`config.mk`:
```
export PLATFORM = asap7
export DESIGN_NAME = instr_fetch_unit
export DESIGN_NICKNAME = d
export VERILOG_FILES = /design/src/rtl/instr_fetch_unit.sv
export SDC_FILE = /design/constraint.sdc
export NUM_CORES = 1
export LEC_CHECK = 0
export ABC_AREA = 1
export BUFFER_PORTS_ARGS = -buffer_cell BUFx2_ASAP7_75t_R
export CORE_MARGIN = 0.5
export CORE_UTILIZATION = 30
export CORNER = BC
export DETAILED_ROUTE_END_ITERATION = 6
export PLACE_DENSITY_LB_ADDON = 0.08
export SLEW_MARGIN = 25
export SYNTH_ARGS = -nofsm -noshare
export SYNTH_HDL_FRONTEND = slang
export SYNTH_SLANG_ARGS = --single-unit
```
`constraint.sdc`:
```
# times in ps, capacitances in fF
create_clock -name clk -period 360 [get_ports clk]
set_clock_uncertainty 15 [all_clocks]
set_input_delay 54 -clock clk [delete_from_list [all_inputs] [get_ports clk]]
set_output_delay 54 -clock clk [all_outputs]
set_load 3 [all_outputs]
```
`src/rtl/instr_fetch_unit.sv`:
```
// instr_fetch_unit: issues instruction reads at pc_value and queues {instr, pc} pairs for decode
// Ports:
//   clk, reset                 clock; asynchronous active-high reset
//   pc_value / pc_advance      current fetch address in; pulse when that address is accepted
//   flush                      drop every buffered and in-flight fetch this cycle
//   mem_req_valid/ready/addr   read request channel to instruction memory
//   mem_resp_valid/data        in-order read responses, latency >= 1
//   instr_valid/ready          head-of-queue handshake to decode
//   instr_data/instr_pc        head instruction and the address it came from (0 when empty)
module instr_fetch_unit #(
    parameter int ADDR_W = 16,
    parameter int DATA_W = 16,
    parameter int DEPTH  = 4
) (
    input  logic              clk,
    input  logic              reset,
    input  logic [ADDR_W-1:0] pc_value,
    output logic              pc_advance,
    input  logic              flush,
    output logic              mem_req_valid,
    input  logic              mem_req_ready,
    output logic [ADDR_W-1:0] mem_addr,
    input  logic              mem_resp_valid,
    input  logic [DATA_W-1:0] mem_resp_data,
    output logic              instr_valid,
    input  logic              instr_ready,
    output logic [DATA_W-1:0] instr_data,
    output logic [ADDR_W-1:0] instr_pc
);
    localparam int PW = $clog2(DEPTH);
    localparam int CW = PW + 1;
    localparam logic [CW:0] LIMIT = (CW+1)'(DEPTH);
    logic [DATA_W-1:0] q_data [DEPTH];
    logic [ADDR_W-1:0] q_pc   [DEPTH];
    logic [ADDR_W-1:0] a_mem  [DEPTH];
    logic [PW-1:0] q_wp, q_rp, a_wp, a_rp;
    // outstanding counts live requests only; discard_cnt counts in-flight requests
    // orphaned by a flush. Both occupy credit until their response returns.
    logic [CW-1:0] q_count, outstanding, discard_cnt;
    logic [CW:0] in_use;
    logic accept, resp_keep, resp_live, resp_drain, deq;
    assign in_use        = {1'b0, q_count} + {1'b0, outstanding} + {1'b0, discard_cnt};
    assign mem_req_valid = !reset && !flush && (in_use < LIMIT);
    assign mem_addr      = mem_req_valid ? pc_value : '0;
    assign accept        = mem_req_valid && mem_req_ready;
    assign pc_advance    = accept;
    // responses retire discards first since they return in request order
    assign resp_drain    = mem_resp_valid && (discard_cnt != '0);
    assign resp_live     = mem_resp_valid && (discard_cnt == '0);
    assign resp_keep     = resp_live && !flush;
    assign instr_valid   = q_count != '0;
    assign deq           = instr_valid && instr_ready && !flush;
    assign instr_data    = instr_valid ? q_data[q_rp] : '0;
    assign instr_pc      = instr_valid ? q_pc[q_rp] : '0;
    always_ff @(posedge clk) begin
        if (accept) a_mem[a_wp] <= pc_value;
        if (resp_keep) begin
            q_data[q_wp] <= mem_resp_data;
            q_pc[q_wp]   <= a_mem[a_rp];
        end
    end
    always_ff @(posedge clk or posedge reset) begin
        if (reset) begin
            q_wp        <= '0;
            q_rp        <= '0;
            a_wp        <= '0;
            a_rp        <= '0;
            q_count     <= '0;
            outstanding <= '0;
            discard_cnt <= '0;
        end else if (flush) begin
            q_wp        <= '0;
            q_rp        <= '0;
            a_wp        <= '0;
            a_rp        <= '0;
            q_count     <= '0;
            // every live request becomes a discard; a response arriving now is dropped too
            outstanding <= '0;
            discard_cnt <= discard_cnt + outstanding - CW'(mem_resp_valid);
        end else begin
            if (accept) a_wp <= a_wp + 1'b1;
            if (resp_keep) begin
                q_wp <= q_wp + 1'b1;
                a_rp <= a_rp + 1'b1;
            end
            if (deq) q_rp <= q_rp + 1'b1;
            q_count     <= q_count + CW'(resp_keep) - CW'(deq);
            outstanding <= outstanding + CW'(accept) - CW'(resp_live);
            discard_cnt <= discard_cnt - CW'(resp_drain);
        end
    end
endmodule

```
==> results of run 1 <==
## cells by family after synthesis
family	Yosys count	synth area share (%)
buffers and inverters	148	6.63
other	1	0.0287
and+or+nand+nor	371	24.9
AOI/OAI and AO/OA	410	25.9
xor gates and xnor gates	9	0.948
adders and majority gates	5	0.670
DFF	209	41.0
## synthesized netlist by cell type
master,instances
AND2x2,8
AND3x1,29
AND3x4,1
AO21x1,249
AO22x1,1
AO32x1,16
AOI21x1,38
AOI22x1,1
BUFx12f,1
BUFx2,95
BUFx3,5
BUFx4f,1
BUFx6f,3
DFFASRHQNx1,17
DFFHQNx1,192
FAx1,5
INVx1,41
INVx2,1
INVx3,1
NAND2x1,188
NAND2x2,1
NAND3x1,65
NAND3x2,2
NOR2x1,74
NOR2x2,2
OA21x2,84
OAI21x1,21
OR2x2,1
TIEHIx1,1
XNOR2x2,2
XOR2x2,7
## metrics by stage
step / cells / setup WS, ps / hold WS (ps) / power, W
3_3_place_gp: 1352 / 38.9 / 27.4 / 0.00323
3_5_place_dp: 1352 / 34.8 / 27.4 / 0.00323
6_report: 1409 / 2.70 / 1.66 / 0.00396
5_1_grt: 1409 / -12.2 / 0.0977 / 0.00411
4_1_cts: 1405 / -10.2 / 0.0953 / 0.00399
2_1_floorplan: 1169 / 13.7 / 26.6 / 0.00292
## cell type report
cell class	count	area, um2	share of cell area, %
repair buffers	155	13.4	7.93
multi-input cells	795	80.0	47.4
clock buffers	20	4.99	2.96
clock inverters	4	0.292	0.173
well taps	166	4.84	2.87
tie cells	17	0.744	0.441
flip-flops and latches	209	62.4	37.0
inverters	43	1.97	1.17
## final timing paths
kind	end	slack, ps	depth (start not counted)
max in group asynchronous	q_rp[1]	303	2
min in group asynchronous	a_wp[1]	2	2
min reg2reg	a_mem[3][8]	28	3
min	q_data[2][13]	2	3
max reg2reg	a_mem[0][5]	33	12
max	mem_req_valid	3	9
## metal layers
metal	wire, um	up-vias	share of wire, %
M1	-	3991	-
M6	0	0	0
M5	58	0	1.7
M4	133	50	3.9
M2	1660	5697	48
M3	1610	282	46
M7	0	-	0
## power groups by stage
stage	clock network (W)	registers, W	logic, W
final	0.000716	0.00150	0.00174
after global routing	0.000757	0.00152	0.00184
after CTS	0.000732	0.00151	0.00175
after detailed placement	0	0.00154	0.00169
after global placement	0	0.00154	0.00169
after floorplan	0	0.00152	0.00140
## registers in the layout, summed over array words and instances (netlist names)
register / cells
q_data: 64
outstanding: 3
q_count: 3
q_rp: 2
q_pc: 64
discard_cnt: 3
a_rp: 2
a_mem: 64
q_wp: 2
a_wp: 2
## worst register-to-register path, stage by stage, from the launching register on
cell and delay, ps:
DFFASRHQNx1 52, FAx1 51, BUFx3 21, NOR2x2 9, AOI21x1 13, AOI21x1 14, BUFx3 20, NAND3x2 12
INVx5 8, BUFx3 24, BUFx3 42, AO21x1 29, NAND2x1 8
## what timing repair did
action                                  4_1_cts  5_1_grt
setup buffers                                 8        4
hold endpoints to repair                     70        0
hold buffers                                 18        0
cloned                                        3        0
endpoints found under the setup margin       18       18
gates resized for setup                      28        3
pin swaps                                     6        3
==> flow_summary_export.csv, run 1 <==
group,metric,value,unit
run_status,status,"complete, no violations",
floorplanning,die_h,23.5,um
global_route,grt_pass1_wl,5290,um
timing,finalCritPeriodShare,99.2,%
power,peakVddDrop,5400,uV
setup_path,path_max_fanout,5,
routing,vias_per_cell,7.11,
floorplanning,die_area,554,um2
setup_path,cp-end-kind,"output pin",
power,p_switching,0.00143,W
cells_and_area,mostFrequentLayoutCells,"AO21x1, DFFHQNx1, NAND2x1",
clock_network,root_buffer,"BUFx8",
setup_path,startpoint,"outstanding[2]",
synth,synth_area_per_cell,0.132,um2
setup_path,crit_chain,"FAx1 -> NAND2x1 -> NAND2x1 -> OAI21x1 -> OAI21x1 -> BUFx6f -> NAND2x2 -> NOR2x2 -> BUFx6f",
clock_network,cts-buffers-inserted,14,
floorplanning,initial_utilization,30.3,%
setup_path,cp_slowest_cell,"FAx1",
timing,setup_viol,0,
setup_path,cp_data_arrival_time,288,ps
cells_and_area,layout_commonest_cell,"AO21x1",
synth,yosys.area.top_type,"DFFHQNx1",
run,cap_violations,0,
routing,vias,10000,
synth,ys_ff_latch,209,
global_route,grt_pass1_vias,9315,
worst_hold_path,hold_path.class,"in2reg",
routing,drt-total-wl,3450,um
routing,wire_per_inst,2.45,um
floorplanning,die_x,23.5,um
clock_network,htree_num_levels,1,
timing,grt_setup_unrepaired,"true",
synth,ys_seq_area_share,41.0,%
synth,ys_warn_count,1,
cells_and_area,final_core_util,33.5,%
global_route,gr-total-overflow,0,
cells_and_area,fin_area,169,um2
clock_network,cts.clk_slew.worst_paths,21,ps
clock_network,cts_sinks,209,
cells_and_area,drive_above_1_share,23.7,%
synth,syn_inst,1153,
power,p_int,0.00253,W
cells_and_area,nets,1278,
global_route,grt.total_usage,7.51,%
timing,finalSetupTns,0,ps
cells_and_area,syn_to_final_growth,10.7,%
global_route,grt_busiest_layer,"M2",
setup_path,cp_top_family,"adder cells",
setup_path,cp.required,291,ps
timing,fin_crit,357,ps
setup_path,path_buf_inv,2,
global_route,grt_use_m4,1.34,%
clock_network,clockBufferDepth,3,
placed_design,gp_congestion,0.526,
synth,ys_types,31,
global_route,m2_usage,19.4,%
power,total_leakage_power,108,nW
clock_network,clk_latency,64,ps
global_route,grt_max_degree,66,
cells_and_area,n_antenna_cell,0,
floorplanning,ioPinCount,89,
worst_hold_path,worstHoldStart,"mem_resp_data[13]",
clock_network,cts_tree,"built",
timing,slew_headroom,47.2,%
cells_and_area,fillers,2395,
timing,worst-slew-pin-transition,169,ps
timing,slew_violations,0,
power,seq_power_share,38.0,%
setup_path,rr_startpoint,"outstanding[2]",
power,swShare,36.1,%
placed_design,hpwl,2120,um
global_route,m3_usage,14.7,%
routing,drt_iter0_drc,162,
synth,syn_area,152,um2
power,combinationalPowerShare,44.0,%
setup_path,crit_type,"reg2out",
power,power_density,23500,mW/mm2
synth,synth_area_leaders,"DFFHQNx1, AO21x1, NAND2x1",
synth,synth_top_area_share,36.8,%
timing,max_freq,2800,MHz
routing,firstDrtPassIters,3,
routing,ant_nets,0,
placed_design,io_buffer_count,88,
setup_path,worst_path_largest_cell_delay,54,ps
floorplanning,core,503,um2
timing,hold_viol_final,0,
setup_path,cp-start-kind,"flop",
floorplanning,rows,83,
placed_design,dpl_cell_area,160,um2
power,clkPwrFrac,18.1,%
routing,route.detailed.drc,0,
(Power assumes the default switching activity.)
==> run 2, diff against run 1 <==
Settings changed: SETUP_SLACK_MARGIN set to 20.0.
==> flow_summary_export.csv, run 2 (synthesized netlist as in run 1, its figures left out) <==
group,metric,value,unit
clock_network,root_buffer,"BUFx8",
setup_path,endpoint,"mem_addr[14]",
clock_network,cts_sinks,209,
setup_path,cp_data_arrival_time,288,ps
timing,slew_violations,0,
setup_path,cp_common_cell,"BUFx3",
setup_path,cp-start-kind,"flop",
timing,grt_setup_unrepaired,"true",
clock_network,cts_tree,"built",
cells_and_area,syn_to_final_growth,11.3,%
floorplanning,ioPinCount,89,
placed_design,place_ws,33.1,ps
timing,fin_ws,2.51,ps
cells_and_area,fillers,2371,
setup_path,cp.required,291,ps
routing,wl_m2,1590,um
routing,m3WireLength,1650,um
floorplanning,die_h,23.5,um
global_route,grt.total_usage,7.44,%
setup_path,rr_startpoint,"discard_cnt[2]",
setup_path,cp_top_family,"buffers and inverters",
cells_and_area,top_regs,"a_mem (64), q_data (64), q_pc (64)",
global_route,m2_usage,18.8,%
routing,drt_iter0_drc,121,
setup_path,cp_slowest_cell,"FAx1",
timing,finalSetupTns,0,ps
power,total_leakage_power,109,nW
placed_design,place_inst,1349,
clock_network,clk_latency,65,ps
timing,setup_viol,0,
clock_network,clockBufferDepth,3,
placed_design,io_buffer_count,88,
run,cap_violations,0,
routing,wl_m4,136,um
setup_path,worst_path_largest_cell_delay,53,ps
clock_network,htree_num_levels,1,
clock_network,cts-buffers-inserted,14,
timing,max_freq,2800,MHz
cells_and_area,n_antenna_cell,0,
timing,fin_crit,357,ps
power,fin_total_pwr,0.00398,W
routing,vias,10000,
cells_and_area,multi_input_area,80.0,um2
floorplanning,initial_utilization,30.3,%
floorplanning,die_area,554,um2
power,power_density,23500,mW/mm2
timing,hold_viol_final,0,
setup_path,crit_chain,"FAx1 -> BUFx3 -> NOR2x1 -> AOI21x1 -> AOI21x1 -> BUFx3 -> AND3x1 -> BUFx3",
cells_and_area,mostFrequentLayoutCells,"AO21x1, DFFHQNx1, NAND2x1",
power,peakVddDrop,4990,uV
routing,vias_per_cell,7.09,
timing,slew_headroom,50.1,%
global_route,grt_busiest_layer,"M2",
cells_and_area,drive_above_1_share,23.8,%
global_route,grt_use_m4,1.23,%
setup_path,startpoint,"discard_cnt[2]",
timing,worst-slew-pin-transition,160,ps
floorplanning,die_x,23.5,um
placed_design,gp_congestion,0.515,
cells_and_area,layout_commonest_cell,"AO21x1",
setup_path,rr_worst_depth,14,
routing,firstDrtPassIters,4,
setup_path,reg2reg_to,"outstanding[2]",
worst_hold_path,hold_path.class,"in2async",
setup_path,path_max_fanout,8,
cells_and_area,layout.area.seq,62.4,um2
routing,wire_per_inst,2.44,um
routing,drt-total-wl,3440,um
global_route,m3_usage,14.9,%
cells_and_area,nets,1282,
routing,ant_nets,0,
cells_and_area,finalNonFillerCells,1411,
timing,finalCritPeriodShare,99.3,%
clock_network,cts.clk_slew.worst_paths,14,ps
global_route,grt_pass1_vias,9191,
setup_path,path_buf_inv,3,
setup_path,path_depth,8,
routing,route.detailed.drc,0,
global_route,grt_pass1_wl,5220,um
global_route,gr-total-overflow,0,
global_route,grt_max_degree,66,
run_status,status,"complete, no violations",
setup_path,crit_type,"reg2out",
setup_path,cp-end-kind,"output pin",
floorplanning,core,503,um2
placed_design,hpwl,2110,um
floorplanning,rows,83,
setup_path,reg2reg_slack,40,ps
run 2: changes by cell type in the layout (fill, tap and decap cells not counted), moves of 4 or more:
| cell | before | now |
|---|---|---|
| BUFx2 | 91 | 96 |
| BUFx3 | 52 | 43 |
| BUFx6f | 13 | 19 |
| INVx3 | 4 | 0 |
run 2: final cells by class:
| cell class | count | share of cell area [%] |
|---|---|---|
| multi-input combinational | 795 | 47.2 |
| sequential | 209 | 36.8 |
| timing repair buffer | 159 | 8.43 |
| clock buffer | 22 | 3.12 |
| tap | 166 | 2.86 |
| inverter | 43 | 1.15 |
| tie | 17 | 0.439 |
run 2: timing repair:
action                                 4_1_cts  5_1_grt
setup buffers                               13        2
endpoints found under the hold margin       78        2
hold buffers                                21        2
setup endpoints to repair                   18       48
cloned                                       1        1
pin swaps                                    7        2
resized for setup                           31        5
run 2: where the power goes:
part	total, W	internal [W]	switching, W
sequential	0.00150	0.00132	0.000181
clock	0.000726	0.000402	0.000324
combinational	0.00175	0.000836	0.000914
total	0.00398	0.00256	0.00142
run 2: how the worst min path moves through the flow:
stage / to / slack (ps)
after global placement: a_mem[3][1] / 27
after floorplan: a_mem[3][0] / 27
after CTS: a_mem[2][14] / 0.1
final: q_count[2] / 1
after global routing: a_mem[2][6] / 2
after detailed placement: a_mem[3][1] / 27
run 2: through the flow:
| stage | hold slack (ps) | instance area, um2 | util (%) |
|---|---|---|---|
| 2_1_floorplan | 26.6 | 153 | - |
| 3_3_place_gp | 27.4 | 160 | 31.8 |
| 3_5_place_dp | 27.4 | 160 | 31.8 |
| 4_1_cts | 0.116 | 169 | 33.5 |
| 5_1_grt | 1.71 | 170 | 33.7 |
| 6_report | 1.10 | 170 | 33.7 |
run 2: routing by layer:
metal | vias up | share of wire (%)
M7 | - | 0
M6 | 0 | 0
M3 | 267 | 48
M1 | 3997 | -
M2 | 5681 | 46
M4 | 57 | 4.0
M5 | 0 | 2.1
==> run 3, diff against run 2 <==
Settings changed: CTS_CLUSTER_SIZE set to 14, SETUP_SLACK_MARGIN 20.0 to unset.
==> flow_summary_export.csv, run 3 (synthesized netlist as in run 1, its figures left out) <==
group,metric,value,unit
floorplanning,ioPinCount,89,
floorplanning,rows,83,
placed_design,io_buffer_count,88,
setup_path,cp_slowest_cell,"FAx1",
cells_and_area,syn_to_final_growth,12.0,%
setup_path,cp-start-kind,"flop",
clock_network,clockBufferDepth,3,
routing,drt-total-wl,3510,um
power,total_leakage_power,109,nW
routing,m3WireLength,1630,um
cells_and_area,layout.area.seq,62.4,um2
routing,wl_m2,1650,um
clock_network,cts.clk_slew.worst_paths,12,ps
setup_path,path_depth,9,
routing,vias,10100,
routing,firstDrtPassIters,3,
timing,grt_setup_unrepaired,"true",
cells_and_area,multi_input_area,80.0,um2
timing,slew_violations,0,
power,combinationalPowerShare,43.0,%
setup_path,worst_path_largest_cell_delay,54,ps
cells_and_area,top_regs,"a_mem (64), q_data (64), q_pc (64)",
global_route,grt_max_degree,66,
run,cap_violations,0,
timing,hold_viol_final,0,
routing,wire_per_inst,2.46,um
setup_path,path_buf_inv,2,
power,p_int,0.00260,W
global_route,grt.total_usage,7.62,%
floorplanning,core,503,um2
setup_path,crit_type,"reg2out",
power,power_density,23700,mW/mm2
timing,worst-slew-pin-transition,164,ps
cells_and_area,finalNonFillerCells,1425,
clock_network,cts_sinks,209,
clock_network,clk_latency,65,ps
global_route,grt_pass1_vias,9495,
global_route,grt_pass1_wl,5360,um
cells_and_area,fillers,2397,
clock_network,cts-buffers-inserted,18,
timing,slew_headroom,48.6,%
setup_path,rr_worst_depth,12,
global_route,gr-total-overflow,0,
setup_path,rr_startpoint,"outstanding[2]",
timing,finalSetupTns,0,ps
routing,drt_iter0_drc,168,
setup_path,cp_top_family,"adder cells",
power,seq_power_share,37.4,%
setup_path,cp.required,291,ps
cells_and_area,drive_above_1_share,24.7,%
worst_hold_path,hold_path.class,"in2reg",
clock_network,htree_num_levels,1,
routing,wl_m4,155,um
routing,route.detailed.drc,0,
setup_path,path_max_fanout,5,
timing,setup_viol,0,
setup_path,startpoint,"outstanding[2]",
routing,vias_per_cell,7.10,
power,fin_total_pwr,0.00404,W
setup_path,cp-end-kind,"output pin",
cells_and_area,layout_commonest_cell,"AO21x1",
placed_design,place_inst,1352,
setup_path,reg2reg_to,"a_mem[0][3]",
setup_path,reg2reg_slack,33,ps
setup_path,endpoint,"mem_req_valid",
run_status,status,"complete, no violations",
timing,max_freq,2780,MHz
power,swShare,35.5,%
floorplanning,initial_utilization,30.3,%
cells_and_area,final_core_util,33.9,%
cells_and_area,n_antenna_cell,0,
placed_design,gp_congestion,0.526,
cells_and_area,nets,1299,
timing,finalCritPeriodShare,99.8,%
timing,fin_crit,359,ps
power,clkPwrFrac,19.6,%
cells_and_area,mostFrequentLayoutCells,"AO21x1, DFFHQNx1, NAND2x1",
clock_network,root_buffer,"BUFx8",
setup_path,crit_chain,"FAx1 -> NAND2x1 -> NAND2x1 -> OAI21x1 -> OAI21x1 -> BUFx6f -> NAND2x2 -> NOR2x2 -> BUFx6f",
power,peakVddDrop,5380,uV
placed_design,hpwl,2120,um
floorplanning,die_h,23.5,um
power,p_switching,0.00143,W
routing,ant_nets,0,
setup_path,cp_data_arrival_time,290,ps
floorplanning,die_area,554,um2
clock_network,cts_tree,"built",
floorplanning,die_x,23.5,um
run 3: cell types whose count changed in the layout (fill, tap and decap cells not counted), sizes merged:
cell | previous run | this run
BUF | 181 | 195
run 3: layout make-up:
class | instances | area share [%]
Timing Repair Buffer | 172 | 8.56
Inverter | 43 | 1.15
Tap cell | 166 | 2.84
Clock buffer | 23 | 3.49
Sequential cell | 209 | 36.6
Tie cell | 17 | 0.436
Multi-Input combinational cell | 795 | 46.9
run 3: what timing repair did:
item                                    in CTS  in global routing
cloned                                       3                  0
pin swaps                                    6                  3
resized for setup                           28                  3
endpoints found under the setup margin      18                 18
endpoints found under the hold margin       92                  0
hold buffers                                36                  0
setup buffers                                8                  3
run 3: worst min-delay path by stage:
stage,startpoint,to,slack [ps],cells past startpoint
after CTS,pc_value[7],a_mem[0][7],0.04,3
after floorplan,a_mem[3][0],a_mem[3][0],27,3
after global placement,a_mem[3][0],a_mem[3][0],27,3
final,pc_value[7],a_mem[0][7],1,3
after detailed placement,a_mem[3][8],a_mem[3][8],27,3
after global routing,mem_resp_data[1],q_data[3][1],0.5,3
run 3: through the flow:
step	hold slack (ps)	worst slack [ps]	cell area, um2
after detailed placement	27.4	34.8	160
final	1.03	0.759	171
after floorplan	26.6	13.7	153
after global placement	27.4	38.9	160
after CTS	0.0371	-11.4	170
after global routing	0.516	-15.1	171
run 3: worst reg2reg max path, delay by kind of cell, from the launching register on:
kind / cells / stage delay, ps
DFF: 1 / 51
AOI/OAI and AO/OA: 3 / 68
buffers and inverters: 5 / 103
and+or+nand+nor: 3 / 29
adders and majority gates: 1 / 51
run 3: power groups by stage:
| stage | combinational, W | sequential, W | clock (W) |
|---|---|---|---|
| finish | 0.00174 | 0.00151 | 0.000792 |
| global route | 0.00183 | 0.00152 | 0.000835 |
| CTS | 0.00175 | 0.00151 | 0.000809 |
| detailed placement | 0.00169 | 0.00154 | 0 |
| global placement | 0.00169 | 0.00154 | 0 |
| floorplan | 0.00140 | 0.00152 | 0 |
run 3: routing by layer:
metal / up-vias / part of all wire (%) / track usage [%]
M1: 4028 / - / -
M2: 5729 / 47 / 19.5
M3: 308 / 46 / 14.9
M4: 59 / 4.4 / 1.43
M5: 0 / 2.1 / 1.24
M6: 0 / 0 / 0
M7: - / 0 / 0
